<file path="src/rtl/threshold_programmer_mc.sv">
`default_nettype none
// ============================================================================
// threshold_programmer_mc : debounced multi-channel high/low threshold writer.
// Optional build macro THRESH_LOCK_EN adds a synchronised lock input. Rev 1.0
// ============================================================================
module threshold_programmer_mc #(
  parameter int N_SW      = 8,
  parameter int N_CH      = 2,
  parameter int CHW       = 1,
  parameter int MAX_LEVEL = 100,
  parameter int MIN_GAP   = 1,
  parameter int DB_CYCLES = 16
) (
  input  logic              clk_100MHz,
  input  logic              reset,
`ifdef THRESH_LOCK_EN
  input  logic              lock,
`endif
  input  logic              saveH_button,
  input  logic              saveL_button,
  input  logic [CHW-1:0]    ch_sel,
  input  logic [N_SW-1:0]   setup_input,
  output logic [8*N_CH-1:0] high_threshold,
  output logic [8*N_CH-1:0] low_threshold,
  output logic              busy,
  output logic              saved,
  output logic              error,
  output logic [2:0]        error_code
);

  localparam int CW = $clog2(DB_CYCLES);
  localparam logic [CW-1:0] CNT_LAST = CW'(DB_CYCLES - 1);

  typedef enum logic [1:0] {
    S_IDLE   = 2'd0,
    S_CHECK  = 2'd1,
    S_COMMIT = 2'd2,
    S_REJECT = 2'd3
  } state_t;

  state_t state, state_nxt;

  logic [1:0] btn_raw;
  logic [1:0] req;
  assign btn_raw = {saveL_button, saveH_button};

  // Bit 0 is the save-high button, bit 1 the save-low button.
  for (genvar b = 0; b < 2; b++) begin : g_db
    logic          s1, s2, deb, deb_q;
    logic [CW-1:0] cnt;

    always_ff @(posedge clk_100MHz or posedge reset) begin
      if (reset) begin
        s1    <= 1'b0;
        s2    <= 1'b0;
        deb   <= 1'b0;
        deb_q <= 1'b0;
        cnt   <= '0;
      end else begin
        s1    <= btn_raw[b];
        s2    <= s1;
        deb_q <= deb;
        if (s2 == deb) begin
          cnt <= '0;
        end else if (cnt == CNT_LAST) begin
          deb <= s2;
          cnt <= '0;
        end else begin
          cnt <= cnt + CW'(1);
        end
      end
    end

    assign req[b] = deb & ~deb_q;
  end

  logic [N_SW-1:0] sw_s1, sw_s2;
  always_ff @(posedge clk_100MHz or posedge reset) begin
    if (reset) begin
      sw_s1 <= '0;
      sw_s2 <= '0;
    end else begin
      sw_s1 <= setup_input;
      sw_s2 <= sw_s1;
    end
  end

  logic locked;
`ifdef THRESH_LOCK_EN
  logic lock_s1, lock_s2;
  always_ff @(posedge clk_100MHz or posedge reset) begin
    if (reset) begin
      lock_s1 <= 1'b0;
      lock_s2 <= 1'b0;
    end else begin
      lock_s1 <= lock;
      lock_s2 <= lock_s1;
    end
  end
  assign locked = lock_s2;
`else
  assign locked = 1'b0;
`endif

  // Thermometer decode: k ones from the LSB up, nothing else is a valid code.
  logic        sw_valid;
  logic [15:0] sw_k;
  logic [7:0]  sw_value;
  always_comb begin
    sw_valid = 1'b0;
    sw_k     = '0;
    for (int i = 0; i <= N_SW; i++) begin
      if ({1'b0, sw_s2} == (((N_SW+1)'(1) << i) - (N_SW+1)'(1))) begin
        sw_valid = 1'b1;
        sw_k     = 16'(i);
      end
    end
  end
  assign sw_value = 8'((sw_k * 16'(MAX_LEVEL)) / 16'(N_SW));

  logic           cap_h, cap_both, cap_valid;
  logic [7:0]     cap_value;
  logic [CHW-1:0] cap_ch;
  logic [2:0]     cause;
  logic [7:0]     hi_q [N_CH];
  logic [7:0]     lo_q [N_CH];

  logic [7:0] cur_hi, cur_lo;
  always_comb begin
    cur_hi = 8'(MAX_LEVEL);
    cur_lo = '0;
    for (int c = 0; c < N_CH; c++) begin
      if (cap_ch == CHW'(c)) begin
        cur_hi = hi_q[c];
        cur_lo = lo_q[c];
      end
    end
  end

  logic ch_ok, order_ok;
  assign ch_ok = {1'b0, cap_ch} < (CHW+1)'(N_CH);

  always_comb begin
    if (cap_h) order_ok = {1'b0, cap_value} >= ({1'b0, cur_lo} + 9'(MIN_GAP));
    else       order_ok = ({1'b0, cap_value} + 9'(MIN_GAP)) <= {1'b0, cur_hi};
  end

  logic [2:0] check_code;
  always_comb begin
    check_code = 3'd0;
    if (cap_both)        check_code = 3'd3;
    else if (!ch_ok)     check_code = 3'd4;
    else if (!cap_valid) check_code = 3'd1;
    else if (!order_ok)  check_code = 3'd2;
  end

  logic capture;
  always_comb begin
    state_nxt = state;
    capture   = 1'b0;
    case (state)
      S_IDLE: begin
        if ((|req) && !locked) begin
          capture   = 1'b1;
          state_nxt = S_CHECK;
        end
      end
      S_CHECK:  state_nxt = (check_code == 3'd0) ? S_COMMIT : S_REJECT;
      S_COMMIT: state_nxt = S_IDLE;
      S_REJECT: state_nxt = S_IDLE;
      default:  state_nxt = S_IDLE;
    endcase
  end

  always_ff @(posedge clk_100MHz or posedge reset) begin
    if (reset) state <= S_IDLE;
    else       state <= state_nxt;
  end

  always_ff @(posedge clk_100MHz or posedge reset) begin
    if (reset) begin
      cap_h      <= 1'b0;
      cap_both   <= 1'b0;
      cap_valid  <= 1'b0;
      cap_value  <= '0;
      cap_ch     <= '0;
      cause      <= '0;
      error      <= 1'b0;
      error_code <= '0;
      for (int c = 0; c < N_CH; c++) begin
        hi_q[c] <= 8'(MAX_LEVEL);
        lo_q[c] <= '0;
      end
    end else begin
      if (capture) begin
        cap_h     <= req[0];
        cap_both  <= &req;
        cap_valid <= sw_valid;
        cap_value <= sw_value;
        cap_ch    <= ch_sel;
      end
      if (state == S_CHECK) cause <= check_code;
      if (state == S_COMMIT) begin
        for (int c = 0; c < N_CH; c++) begin
          if (cap_ch == CHW'(c)) begin
            if (cap_h) hi_q[c] <= cap_value;
            else       lo_q[c] <= cap_value;
          end
        end
        error      <= 1'b0;
        error_code <= 3'd0;
      end
      if (state == S_REJECT) begin
        error      <= 1'b1;
        error_code <= cause;
      end
    end
  end

  for (genvar c = 0; c < N_CH; c++) begin : g_pack
    assign high_threshold[8*c +: 8] = hi_q[c];
    assign low_threshold[8*c +: 8]  = lo_q[c];
  end

  assign busy  = (state != S_IDLE);
  assign saved = (state == S_COMMIT);

endmodule
`default_nettype wire

</file>
<file path="config.mk">
export PLATFORM = ihp-sg13g2
export DESIGN_NAME = threshold_programmer_mc
export DESIGN_NICKNAME = d
export VERILOG_FILES = /design/src/rtl/threshold_programmer_mc.sv
export SDC_FILE = /design/constraint.sdc
export NUM_CORES = 1
export LEC_CHECK = 0
export BUFFER_PORTS_ARGS = -buffer_cell sg13g2_buf_4
export CAP_MARGIN = 40
export CORE_UTILIZATION = 60
export DETAILED_ROUTE_END_ITERATION = 16
export GPL_TIMING_DRIVEN = 0
export PLACE_DENSITY_LB_ADDON = 0.1
export SYNTH_ARGS = -nofsm -noshare
export SYNTH_HDL_FRONTEND = slang
export SYNTH_SLANG_ARGS = --single-unit
</file>
<file path="constraint.sdc">
create_clock -name clk_100MHz -period 4.42 [get_ports clk_100MHz]
set_input_delay 0.221 -clock clk_100MHz [delete_from_list [all_inputs] [get_ports clk_100MHz]]
set_output_delay 0.221 -clock clk_100MHz [all_outputs]
set_load 0.02 [all_outputs]
</file>
# Word-level counts from Yosys, hierarchy flattened
# Index checks and enable logic that the tools add are counted.
[op_classes]
n_addsub = 4
n_mul = 1
div = 0
n_lt_le_gt_ge = 2
n_eq_ne = 16
shifts = 0
muxes = 36
n_bitwise = 8
reduce_logical = 14
[ops]
columns = ["operator", "count"]
rows = [
  ["2-to-1 mux 16 bit", 7],
  ["adder 8 x 1 -> 9 bit (second input constant)", 2],
  ["multiplier 16 x 5 -> 9 bit (second input constant)", 1],
  ["2-to-1 mux 1 bit", 16],
  ["2-to-1 mux 4 bit", 4],
  ["2-to-1 mux 8 bit", 2],
  ["AND reduction 3 bit", 4],
  [">= comparator 8 x 9 -> 1 bit", 1],
  ["less-or-equal comparator 9 x 8 -> 1 bit", 1],
  ["adder 4 x 1 -> 4 bit (second input constant)", 2],
  ["== test 4 bit (second input constant)", 2],
  ["== test 8 x 1 -> 1 bit (second input constant)", 1],
  ["== test 8 x 2 -> 1 bit (second input constant)", 1],
  ["== test 8 x 3 -> 1 bit (second input constant)", 1],
  ["== test 8 x 4 -> 1 bit (second input constant)", 1],
  ["== test 8 x 5 -> 1 bit (second input constant)", 1],
  ["== test 8 x 6 -> 1 bit (second input constant)", 1],
  ["== test 8 x 7 -> 1 bit (second input constant)", 1],
  ["== test 8 bit (second input constant)", 1],
  ["zero test 8 bit", 1],
  ["2-to-1 mux 2 bit", 4],
  ["2-to-1 mux 3 bit", 2],
  ["inverter 1 bit", 6],
  ["case mux 2 bit (3 select lines)", 1],
  ["10 further kinds", 17],
]
[totals]
register_bits = 85
latchBits = 0
ram_bits = 0
romBits = 0
input_bits = 13
output_inout_bits = 38
elab_cells = 106
mem_count = 0

# Logic depth before layout (Yosys ltp)
# Gate-level depths: netlist of the first run.
[logic_depth]
word_depth = 10
mapped_depth = 10
mapped_depth_nobuf = 7

# Worst setup path after synthesis of the first run
# No wires, ideal clock.
[synth_timing]
kind = "flip-flop to flip-flop"
start = "register lo_q, in the netlist low_threshold[1]"
end = "register cause[1]"
setup_ns = 0.125
arrival_ns = 1.076
required_ns = 4.295
setup_slack_ns = 3.219
stages_incl_launch_ff = 8
n_path_buf = 0
synth_period_minus_slack_ns = 1.201
path_cell_list = "dfrbpq_1 nor2b_1 nand4_1 a21oi_2 xnor2_1 o21ai_1 nor4_2 o21ai_1"
[synth_between]
elab_chain_len = 7
[synth_lines]
columns = ["item", "line_no", "source"]
rows = [
  ["from (decl)", "126", "logic [7:0] lo_q [N_CH];"],
  ["from (signal, indexed assignment)", "207", "else lo_q[c] <= cap_value;"],
  ["2-to-1 mux 8 bit", "133", "if (cap_ch == CHW'(c)) begin"],
  ["adder 8 x 1 -> 9 bit", "144", "if (cap_h) order_ok = {1'b0, cap_value} >= ({1'b0, cur_lo} + 9'(MIN_GAP));"],
  [">= comparator 8 x 9 -> 1 bit", "144", ""],
  ["2-to-1 mux 1 bit", "144", ""],
  ["2-to-1 mux 2 bit", "154", "else if (!order_ok) check_code = 3'd2;"],
  ["2-to-1 mux 2 bit", "153", "else if (!cap_valid) check_code = 3'd1;"],
  ["2-to-1 mux 2 bit", "151", "if (cap_both) check_code = 3'd3;"],
  ["to (signal assigned)", "202", "if (state == S_CHECK) cause <= check_code;"],
  ["to (decl)", "124", "logic [2:0] cause;"],
]
# Every way passes these cells.
# A chain may end at the register's enable or synchronous reset.

# Worst setup path after layout of the first run
[layout_timing]
start = "register cap_ch"
end = "register cause[1]"
[layout_between]
elab_chain_len = 7
elab_cells_between_ends = 9
classes_between = "add/sub (1); order compare (2); mux (6)"
[layout_lines]
columns = ["item", "line_no", "source"]
rows = [
  ["from (decl)", "123", "logic [CHW-1:0] cap_ch;"],
  ["from (signal assigned)", "200", "cap_ch <= ch_sel;"],
  ["2-to-1 mux 8 bit", "133", ""],
  ["adder 8 x 1 -> 9 bit", "144", ""],
  [">= comparator 8 x 9 -> 1 bit", "144", ""],
  ["2-to-1 mux 1 bit (*)", "144", ""],
  ["2-to-1 mux 2 bit (*)", "154", ""],
  ["2-to-1 mux 2 bit (*)", "153", ""],
  ["2-to-1 mux 2 bit (*)", "151", ""],
]
# Mark *: on every way between the ends. The rest lies on a longest branch, timed or not.

==> results of run 1 <==
cells in the final DEF, fill, tap and decap left out, types with 2 or more instances in the layout:
master and n:
dfrbpq_1 78, buf_4 47, buf_1 31, o21ai_1 31
mux2_1 29, nand2_1 28, inv_1 26, buf_8 20
nor2_1 20, nand3_1 17, dlygate4sd3_1 10, a21oi_1 9
nand4_1 9, xnor2_1 9, a21o_1 8, a22oi_1 8
nor2b_1 7, a221oi_1 7, nand2b_1 5, or2_1 5
tielo 5, xor2_1 4, and2_1 3, nor3_1 3
nor4_2 2, nand3b_1 2, nor2_2 2
through the flow:
step	hold WS (ps)	power [mW]	util, %
after global placement	183.8	1.043	68.07
after global routing	23.77	1.541	74.89
after CTS	37.19	1.501	74.89
after floorplan	183.6	1.026	-
final	53.54	1.493	74.89
after detailed placement	184.2	1.045	69.57
worst max-delay path, stage by stage, from the launching register on:
cell,delay (ps)
dfrbpq_1,190
buf_8,90
buf_16,70
buf_1,190
buf_4,170
buf_1,180
nand3_1,130
o21ai_1,70
a221oi_1,70
o21ai_1,120
a221oi_1,110
nor4_2,150
o21ai_1,110
layer usage:
layer,vias up,wire [µm]
Metal5,-,27
Metal4,5,568
Metal3,81,4520
Metal2,1201,5902
Metal1,1415,-
logic make-up (layout without fill, tap and decap cells):
group / count (synthesis) / count (layout) / share of synthesized area (%)
XOR/XNOR: 13 / 13 / 2.879
flip-flops: 78 / 78 / 58.31
AO/OA/AOI/OAI: 64 / 64 / 10.18
AND/OR/NAND/NOR: 107 / 107 / 14.56
multiplexers: 30 / 30 / 8.334
other: 1 / 5 / 0.1107
buffers and inverters: 41 / 137 / 5.620
worst paths after layout:
check	start	to	cells after the start
max in group asynchronous	reset	sw_s1[4]	6
setup reg to reg	cap_ch	cause[1]	12
hold reg to reg	sw_s1[7]	sw_s2[7]	0
min in group asynchronous	reset	cap_value[6]	4
setup / recovery	cap_ch	cause[1]	12
hold / removal	ch_sel	cap_ch	3
cell type report:
| cell class | instances | area (µm²) |
|---|---|---|
| fillers | 449 | 2669 |
| plain buffers | 15 | 219.5 |
| clock inverters | 2 | 10.89 |
| multi-input cells | 214 | 2357 |
| clock buffers | 17 | 391.9 |
| tie cells | 5 | 36.29 |
| repair buffers | 77 | 976.1 |
| inverters | 26 | 148.8 |
| flip-flops and latches | 78 | 3821 |
where the power goes:
| part | internal [mW] | total (mW) | switching, mW |
|---|---|---|---|
| sequential | 0.972 | 0.982 | 0.0105 |
| combinational | 0.0290 | 0.0590 | 0.0299 |
| clock | 0.274 | 0.452 | 0.178 |
| total | 1.27 | 1.49 | 0.218 |
sequential cells by signal (all words and copies together) (netlist names):
name            cells
high_threshold     14
low_threshold      14
g_db.cnt            8
sw_s1               8
sw_s2               8
cap_value           7
cause               2
error_code          2
g_db.deb            2
g_db.deb_q          2
g_db.s1             2
g_db.s2             2
state               2
cap_both            1
cap_ch              1
cap_h               1
cap_valid           1
error               1
==> run_results.csv, run 1 <==
group,metric,value,unit
outcome,status,"complete, but fails checks",
outcome,violations,"max-fanout violations",
grt,antenna_found_initial,0,
floorplanning,num_rows,27,
setup_path,worst_setup_path_start_kind,"flop",
cts,hold_buffers,10,
power_and_ir_drop,p_per_area,187.6,nW/µm²
sta,grt_setup_unrepaired,"false",
run,max-cap-violations,0,
placed_design,place_congestion,0.4834,
synth,yosysTopAreaCell,"dfrbpq_1",
floorplanning,die_x,139.5,µm
grt,grtUsageTotal,8.471,%
synth,synth_ff_type,"dfrbpq_1",
floorplanning,fp.dieH,139.5,µm
synth,ys.warnings.count,1,
floorplanning,taps,0,
cts,ctsResizeCount,0,
cts,clk_pin_slew,40,ps
power_and_ir_drop,vdd_drop_max,1.732,mV
cts,clockRootBuffer,"buf_4",
detailed_routing,via_per_inst,6.226,
floorplanning,core_area,10630,µm²
layout,final_nets,447,
sta,report.final.hold_viol_count,0,
cts,numCtsBuffers,17,
setup_path,critical_path_required,4630,ps
sta,drv_fanout,1,
cts,clock-sinks,78,
detailed_routing,vias,2702,
sta,setup_tns,0,ps
detailed_routing,avgRoutedWirePerCell,25.39,µm
layout,final_area,7962,µm²
layout,diodes,0,
sta,setup-violations-final,0,
floorplanning,die_area,19460,µm²
detailed_routing,wl,11020,µm
grt,overflow,0,
detailed_routing,firstDrtPassIters,4,
grt,grt_pass1_wl,18020,µm
sta,worst_pin_slew,314.4,ps
sta,skew,5.664,ps
detailed_routing,remaining_drc_errors,0,
cts,post-cts-setup-buffer-count,0,
sta,maxSlewViolCount,0,
cts,clk_latency,340,ps
placed_design,place_area,7395,µm²
layout,final_cells,434,
synth,synth_top_area_share,58.31,%
placed_design,dp_slack,2679,ps
grt,metal3_usage,11.92,%
setup_path,crit_arrival,1990,ps
synth,synth_common_cells,"dfrbpq_1, o21ai_1, mux2_1",
floorplanning,initial_utilization,61.65,%
detailed_routing,drt_iter0_markers,276,
synth,netlist_instances,334,
setup_path,cp_max_fo,8,
grt,first_global_vias,2737,
sta,relSlewSlack,87.46,%
worst_hold_path,holdCritPathClass,"primary input to flop",
grt,busiest_layer,"Metal2",
cts,tritoncts,"built",
sta,post-route-min-period,1789,ps
setup_path,r2r_slack,2630,ps
floorplanning,ios,51,
synth,syn_avg_cell_area,19.62,µm²
synth,yosys.cell_count.top_type,"dfrbpq_1",
sta,fin_crit_sh,40.48,%
layout,areaGrowthSynthToFinish,21.48,%
setup_path,cp-end-kind,"flop",
grt,globalRoutemetal4Util,0.2395,%
cts,clockBufferDepth,2,
synth,ys_seq_elements,78,
placed_design,place_hpwl,8214,µm
cts,ctsHtreeMaxLevel,4,
synth,ys_types,35,
grt,grt_util_metal2,23.16,%
setup_path,worstSetupPathType,"flop to flop",
sta,max_freq,558.9,MHz
synth,ys_seq_area_share,58.31,%
synth,ys_top_cells_by_area,"dfrbpq_1, mux2_1, o21ai_1",
power_and_ir_drop,p_leak,228.7,nW
placed_design,port_buffers,45,
placed_design,dp_cells,405,
detailed_routing,postRouteAntennaNets,0,
grt,grt_max_degree,17,
sta,worst_slack,2631,ps
layout,final_layout_size_suffix_gt1_share,17.74,%
synth,syn_area,6554,µm²
Power figures use the tool's default switching activity.
==> run 2, diff against run 1 <==
--- a/config.mk
+++ b/config.mk
@@ -5,9 +5,10 @@
 export SDC_FILE = /design/constraint.sdc
 export NUM_CORES = 1
 export LEC_CHECK = 0
+export ABC_AREA = 1
 export BUFFER_PORTS_ARGS = -buffer_cell sg13g2_buf_4
 export CAP_MARGIN = 40
-export CORE_UTILIZATION = 60
+export CORE_UTILIZATION = 51
 export DETAILED_ROUTE_END_ITERATION = 16
 export GPL_TIMING_DRIVEN = 0
 export PLACE_DENSITY_LB_ADDON = 0.1
==> constraint.sdc (replaced) <==
create_clock -name clk_100MHz -period 1.6 [get_ports clk_100MHz]
set_input_delay 0.08 -clock clk_100MHz [delete_from_list [all_inputs] [get_ports clk_100MHz]]
set_output_delay 0.08 -clock clk_100MHz [all_outputs]
set_load 0.02 [all_outputs]
==> run_results.csv, run 2 <==
group,metric,value,unit
outcome,status,"complete, but fails checks",
outcome,violations,"max-fanout violations",
setup_path,crit_buf_inv,6,
cts,clk_pin_slew,30,ps
synth,synth_compound_area_share,10.17,%
power_and_ir_drop,total_power,4.247,mW
cts,numCtsBuffers,17,
synth,ys_seq_area_share,58.19,%
layout,final_area,8070,µm²
floorplanning,die_x,148.5,µm
cts,clockRootBuffer,"buf_4",
placed_design,dp_cells,472,
power_and_ir_drop,p_leak,322.3,nW
setup_path,reg2reg_to,"cause[1]",
cts,tritoncts,"built",
synth,ys_top_cells_by_area,"dfrbpq_1, nand2_1, o21ai_1",
run,max-cap-violations,0,
floorplanning,num_rows,29,
detailed_routing,drt_iter0_markers,216,
layout,final_layout_size_suffix_gt1_share,19.09,%
cts,clockBufferDepth,2,
detailed_routing,metal4_length,293,µm
grt,antenna_found_initial,0,
sta,drv_fanout,1,
placed_design,dp_slack,-313.1,ps
layout,fillers,620,
synth,synth_top_area_share,58.19,%
grt,grtUsageTotal,7.372,%
synth,ys.warnings.count,1,
setup_path,cp-end-kind,"flop",
synth,synth_common_cells,"dfrbpq_1, nand2_1, inv_1",
sta,relSlewSlack,88.27,%
synth,yosysTopAreaCell,"dfrbpq_1",
layout,final_cell_mix,"nand2_1, dfrbpq_1, inv_1",
sta,maxSlewViolCount,0,
layout,final_cells,503,
grt,grt_pass1_wl,18240,µm
setup_path,crit_arrival,1690,ps
cts,ctsHtreeMaxLevel,4,
sta,setup-violations-final,0,
setup_path,crit_chain,"buf_16 > buf_8 > buf_8 > buf_8 > buf_8 > buf_4 > o21ai_1 > nor2_1 > a21oi_2 > nand2_1 > nand2_1 > nand2_2 > a21oi_2 > nand2_2 > a21oi_2",
worst_hold_path,holdCritPathClass,"primary input to async pin",
grt,first_global_vias,2919,
synth,synth_ff_type,"dfrbpq_1",
sta,worst_slack,116.6,ps
setup_path,r2r-start,"cap_ch",
sta,max_freq,674.1,MHz
floorplanning,taps,0,
detailed_routing,route.metal3.wl,4439,µm
detailed_routing,avgRoutedWirePerCell,22.04,µm
placed_design,place_hpwl,8237,µm
setup_path,path_common_cell,"buf_8",
synth,synth_xor_xnor_area_share,1.326,%
cts,clk_latency,330,ps
setup_path,critical_path_required,1810,ps
setup_path,cp_max_fo,8,
layout,diodes,0,
floorplanning,fp.dieH,148.5,µm
synth,ys_seq_elements,78,
detailed_routing,via_per_inst,5.746,
floorplanning,die_area,22040,µm²
setup_path,critical_path.max_stage_delay,200,ps
synth,synthMuxAreaShare,0.8290,%
setup_path,worstSetupPathType,"flop to flop",
detailed_routing,vias,2890,
detailed_routing,firstDrtPassIters,4,
layout,post-route-util,65.27,%
synth,syn_avg_cell_area,16.37,µm²
sta,grt_setup_unrepaired,"false",
sta,fin_crit_sh,92.71,%
sta,report.final.hold_viol_count,0,
synth,netlist_instances,401,
synth,ys_types,30,
detailed_routing,wl_metal2,6351,µm
cts,clock-sinks,78,
layout,areaGrowthSynthToFinish,22.91,%
power_and_ir_drop,vdd_drop_max,6.210,mV
setup_path,worst_setup_path_start_kind,"flop",
floorplanning,core_area,12370,µm²
synth,syn_area,6566,µm²
detailed_routing,remaining_drc_errors,0,
layout,final_nets,516,
setup_path,cpLargestDelayFamily,"buffers and inverters",
grt,overflow,0,
sta,worst_pin_slew,294.2,ps
sta,post-route-min-period,1483,ps
sta,skew,5.166,ps
setup_path,cp_slowest_cell,"dfrbpq_2",
floorplanning,initial_utilization,53.10,%
setup_path,r2r_slack,120,ps
placed_design,place_congestion,0.4731,
synth,synth-simple-area-share,22.82,%
setup_path,reg2regPathDepth,15,
floorplanning,ios,51,
synth,synth_comb_area_leader,"simple AND/OR/NAND/NOR gates",
sta,setup_tns,0,ps
detailed_routing,postRouteAntennaNets,0,
sta,hold_ws,140.6,ps
placed_design,place_area,7410,µm²
power_and_ir_drop,p_per_area,526.2,nW/µm²
grt,grt_max_degree,17,
detailed_routing,wl,11080,µm
placed_design,port_buffers,45,
[run 2: cell count changes in the layout (fill, tap and decap cells not counted), moves of 9 or more]
cell      change
nor3_1        +9
mux2_1       -27
inv_1        +22
o21ai_1      +13
nor2_1       +14
nand2_1      +49
nand2b_1     +10
nand2_2      +15
[run 2: worst max-delay path by stage]
stage	from	to	cells after the start
after global placement	cap_ch	cause[1]	15
after detailed placement	cap_ch	cause[1]	14
after global routing	cap_ch	cause[1]	15
final	cap_ch	cause[1]	15
after floorplan	cap_ch	cause[1]	14
after CTS	cap_ch	cause[1]	14
[run 2: area by class of cell]
class	instances	area (µm²)	share of cell area, %
plain buffers	13	165.1	2.046
tie cells	5	36.29	0.4496
inverters	48	275.8	3.417
repair buffers	79	1040	12.88
clock buffers	17	391.9	4.856
multi-input cells	261	2328	28.84
clock inverters	2	10.89	0.1349
flip-flops and latches	78	3823	47.37
[run 2: kinds of logic (layout without fill, tap and decap cells)]
logic type,after synthesis,after routing
muxes,3,3
buffers and inverters,61,159
DFF,78,78
and+or+nand+nor,182,182
xor gates and xnor gates,6,6
other,1,5
AOI/OAI and AO/OA,70,70
[run 2: what timing repair did]
| action | CTS | global route |
|---|---|---|
| gates resized for setup | 7 | 8 |
| pin swaps | 0 | 4 |
| hold buffers | 11 | 0 |
| endpoints found under the hold margin | 11 | 0 |
| setup buffers | 0 | 1 |
| endpoints found under the setup margin | 14 | 7 |
[run 2: worst reg2reg max path, stage by stage, from the launching register on]
cell      delay [ps]
dfrbpq_2         200
buf_16            80
buf_8             80
buf_8             80
buf_8             80
buf_8             70
buf_4             90
o21ai_1          160
nor2_1            90
a21oi_2           60
nand2_1           60
nand2_1           40
nand2_2           50
a21oi_2           80
nand2_2           70
a21oi_2           70
[run 2: report_power, final]
group          total (mW)  switching (mW)  internal, mW
clock                1.26           0.500         0.757
sequential           2.75          0.0276          2.72
combinational       0.243           0.133         0.110
[run 2: routing by layer]
| layer | up-vias | global-route usage (%) | share of wire, % |
|---|---|---|---|
| Metal4 | 0 | 0.1255 | 2.6 |
| Metal5 | - | 0 | 0 |
| Metal3 | 59 | 10.61 | 40 |
| Metal2 | 1282 | 19.85 | 57 |
| Metal1 | 1549 | - | - |
==> run 3, diff against run 2 <==
--- a/config.mk
+++ b/config.mk
@@ -8,7 +8,7 @@
 export ABC_AREA = 1
 export BUFFER_PORTS_ARGS = -buffer_cell sg13g2_buf_4
 export CAP_MARGIN = 40
-export CORE_UTILIZATION = 51
+export CORE_UTILIZATION = 35
 export DETAILED_ROUTE_END_ITERATION = 16
 export GPL_TIMING_DRIVEN = 0
 export PLACE_DENSITY_LB_ADDON = 0.1
==> run_results.csv, run 3 (synthesis gave the netlist of run 2 again) <==
group,metric,value,unit
outcome,status,"complete, but fails checks",
outcome,violations,"max-fanout violations",
detailed_routing,vias,2806,
sta,worst_pin_slew,283.5,ps
cts,clockBufferDepth,2,
grt,grtUsageTotal,5.791,%
cts,tritoncts,"built",
setup_path,reg2reg_to,"cause[1]",
setup_path,worstSetupPathType,"flop to flop",
sta,skew,4.049,ps
run,max-cap-violations,0,
layout,areaGrowthSynthToFinish,22.88,%
layout,fillers,1067,
layout,diodes,0,
power_and_ir_drop,vdd_drop_max,5.361,mV
grt,grt_max_degree,17,
layout,multi_input_area,2313,µm²
sta,post-route-min-period,1507,ps
setup_path,r2r_slack,90,ps
detailed_routing,wl_metal2,6085,µm
placed_design,place_congestion,0.4778,
floorplanning,die_area,29570,µm²
detailed_routing,remaining_drc_errors,0,
worst_hold_path,hold_end,"sw_s2[0]",
floorplanning,taps,0,
worst_hold_path,min_from,"sw_s1[0]",
worst_hold_path,holdCritPathClass,"flop to flop",
layout,mostFrequentLayoutCell,"nand2_1",
grt,first_global_vias,3071,
setup_path,crit_arrival,1720,ps
floorplanning,fp.dieH,172.0,µm
floorplanning,core_area,18040,µm²
cts,numCtsBuffers,17,
setup_path,crit_start,"cap_ch",
layout,final_layout_size_suffix_gt1_share,18.18,%
power_and_ir_drop,p_leak,674.4,nW
detailed_routing,route.metal3.wl,5583,µm
grt,overflow,0,
setup_path,r2r-start,"cap_ch",
setup_path,cp-end-kind,"flop",
placed_design,port_buffers,45,
placed_design,place_hpwl,8931,µm
sta,fin_crit_sh,94.16,%
detailed_routing,avgRoutedWirePerCell,23.13,µm
worst_hold_path,min_path_cells,0,
floorplanning,die_x,172.0,µm
setup_path,cp_max_fo,8,
sta,max_freq,663.7,MHz
floorplanning,initial_utilization,36.41,%
layout,final_cells,506,
placed_design,dp_cells,474,
layout,post-route-util,44.74,%
setup_path,critical_path.max_stage_delay,200,ps
setup_path,crit_chain,"buf_16 > buf_8 > buf_4 > buf_8 > buf_8 > buf_4 > mux2_1 > a21oi_1 > nand2_1 > nand2_1 > nand2_1 > a21oi_2 > nand2_2 > a21oi_2",
power_and_ir_drop,p_per_area,527.4,nW/µm²
detailed_routing,drt_iter0_markers,117,
detailed_routing,via_per_inst,5.545,
floorplanning,num_rows,35,
setup_path,reg2regPathDepth,14,
layout,final_cell_mix,"nand2_1, dfrbpq_1, inv_1, buf_4, o21ai_1",
sta,drv_fanout,1,
detailed_routing,postRouteAntennaNets,0,
cts,clk_latency,340,ps
grt,grt_pass1_wl,19250,µm
setup_path,cp_slowest_cell,"dfrbpq_2",
floorplanning,ios,51,
sta,report.final.hold_viol_count,0,
layout,final_nets,519,
power_and_ir_drop,total_power,4.256,mW
setup_path,critical_path_required,1810,ps
detailed_routing,metal4_length,36,µm
sta,maxSlewViolCount,0,
cts,ctsHtreeMaxLevel,4,
cts,clk_pin_slew,30,ps
detailed_routing,firstDrtPassIters,4,
sta,setup-violations-final,0,
layout,register_area,3823,µm²
cts,clockRootBuffer,"buf_4",
detailed_routing,wl,11700,µm
setup_path,worst_setup_path_start_kind,"flop",
cts,clock-sinks,78,
sta,relSlewSlack,88.70,%
grt,antenna_found_initial,0,
[run 3: metal layers]
metal   share of wire (%)  up-vias  global-route usage (%)
Metal5                  0        -                       0
Metal4               0.31        0                       0
Metal3                 48        6                   10.12
Metal2                 52     1240                   13.33
Metal1                  -     1560                       -
[run 3: timing repair]
item                       4_1_cts  5_1_grt
setup buffers                    0        2
hold buffers                    11        0
gates resized for setup          8        2
setup endpoints to repair       16        7
pin swaps                        2        2
hold endpoints to repair        11        0
[run 3: worst max path at each step]
stage / end / cells after the start
4_1_cts: cause[1] / 16
6_report: cause[1] / 14
5_1_grt: cause[1] / 16
3_5_place_dp: cause[1] / 16
2_1_floorplan: cause[1] / 14
3_3_place_gp: cause[1] / 15
[run 3: per-stage QoR]
step / area, µm² / setup slack [ps] / setup TNS, ps / hold WS (ps)
floorplan: 6597 / 378.5 / 0 / 112.2
global placement: 7250 / 243.4 / 0 / 171.8
detailed placement: 7425 / -415.4 / -4807 / 171.8
CTS: 8040 / 35.63 / 0 / 193.3
global route: 8069 / -11.21 / -17.70 / 177.9
finish: 8069 / 93.38 / 0 / 191.5
[run 3: power breakdown]
part	internal (mW)	switching, mW
registers	2.72	0.0284
logic	0.110	0.131
clock network	0.757	0.510
total	3.59	0.669
[run 3: area by class of cell]
class / count / share of cell area, %
Clock inverter: 2 / 0.1349
Clock buffer: 17 / 4.857
Multi-Input combinational cell: 261 / 28.67
Buffer: 13 / 1.934
Tie cell: 5 / 0.4497
Inverter: 48 / 3.418
Timing Repair Buffer: 82 / 13.15
Sequential cell: 78 / 47.38
[run 3: critical path, delay by kind of cell, from the launching register on]
| family | cells | cell delay, ps |
|---|---|---|
| buffers and inverters | 6 | 510 |
| AND/OR/NAND/NOR | 4 | 260 |
| AO/OA/AOI/OAI | 3 | 220 |
| flip-flops | 1 | 200 |
| multiplexers | 1 | 180 |
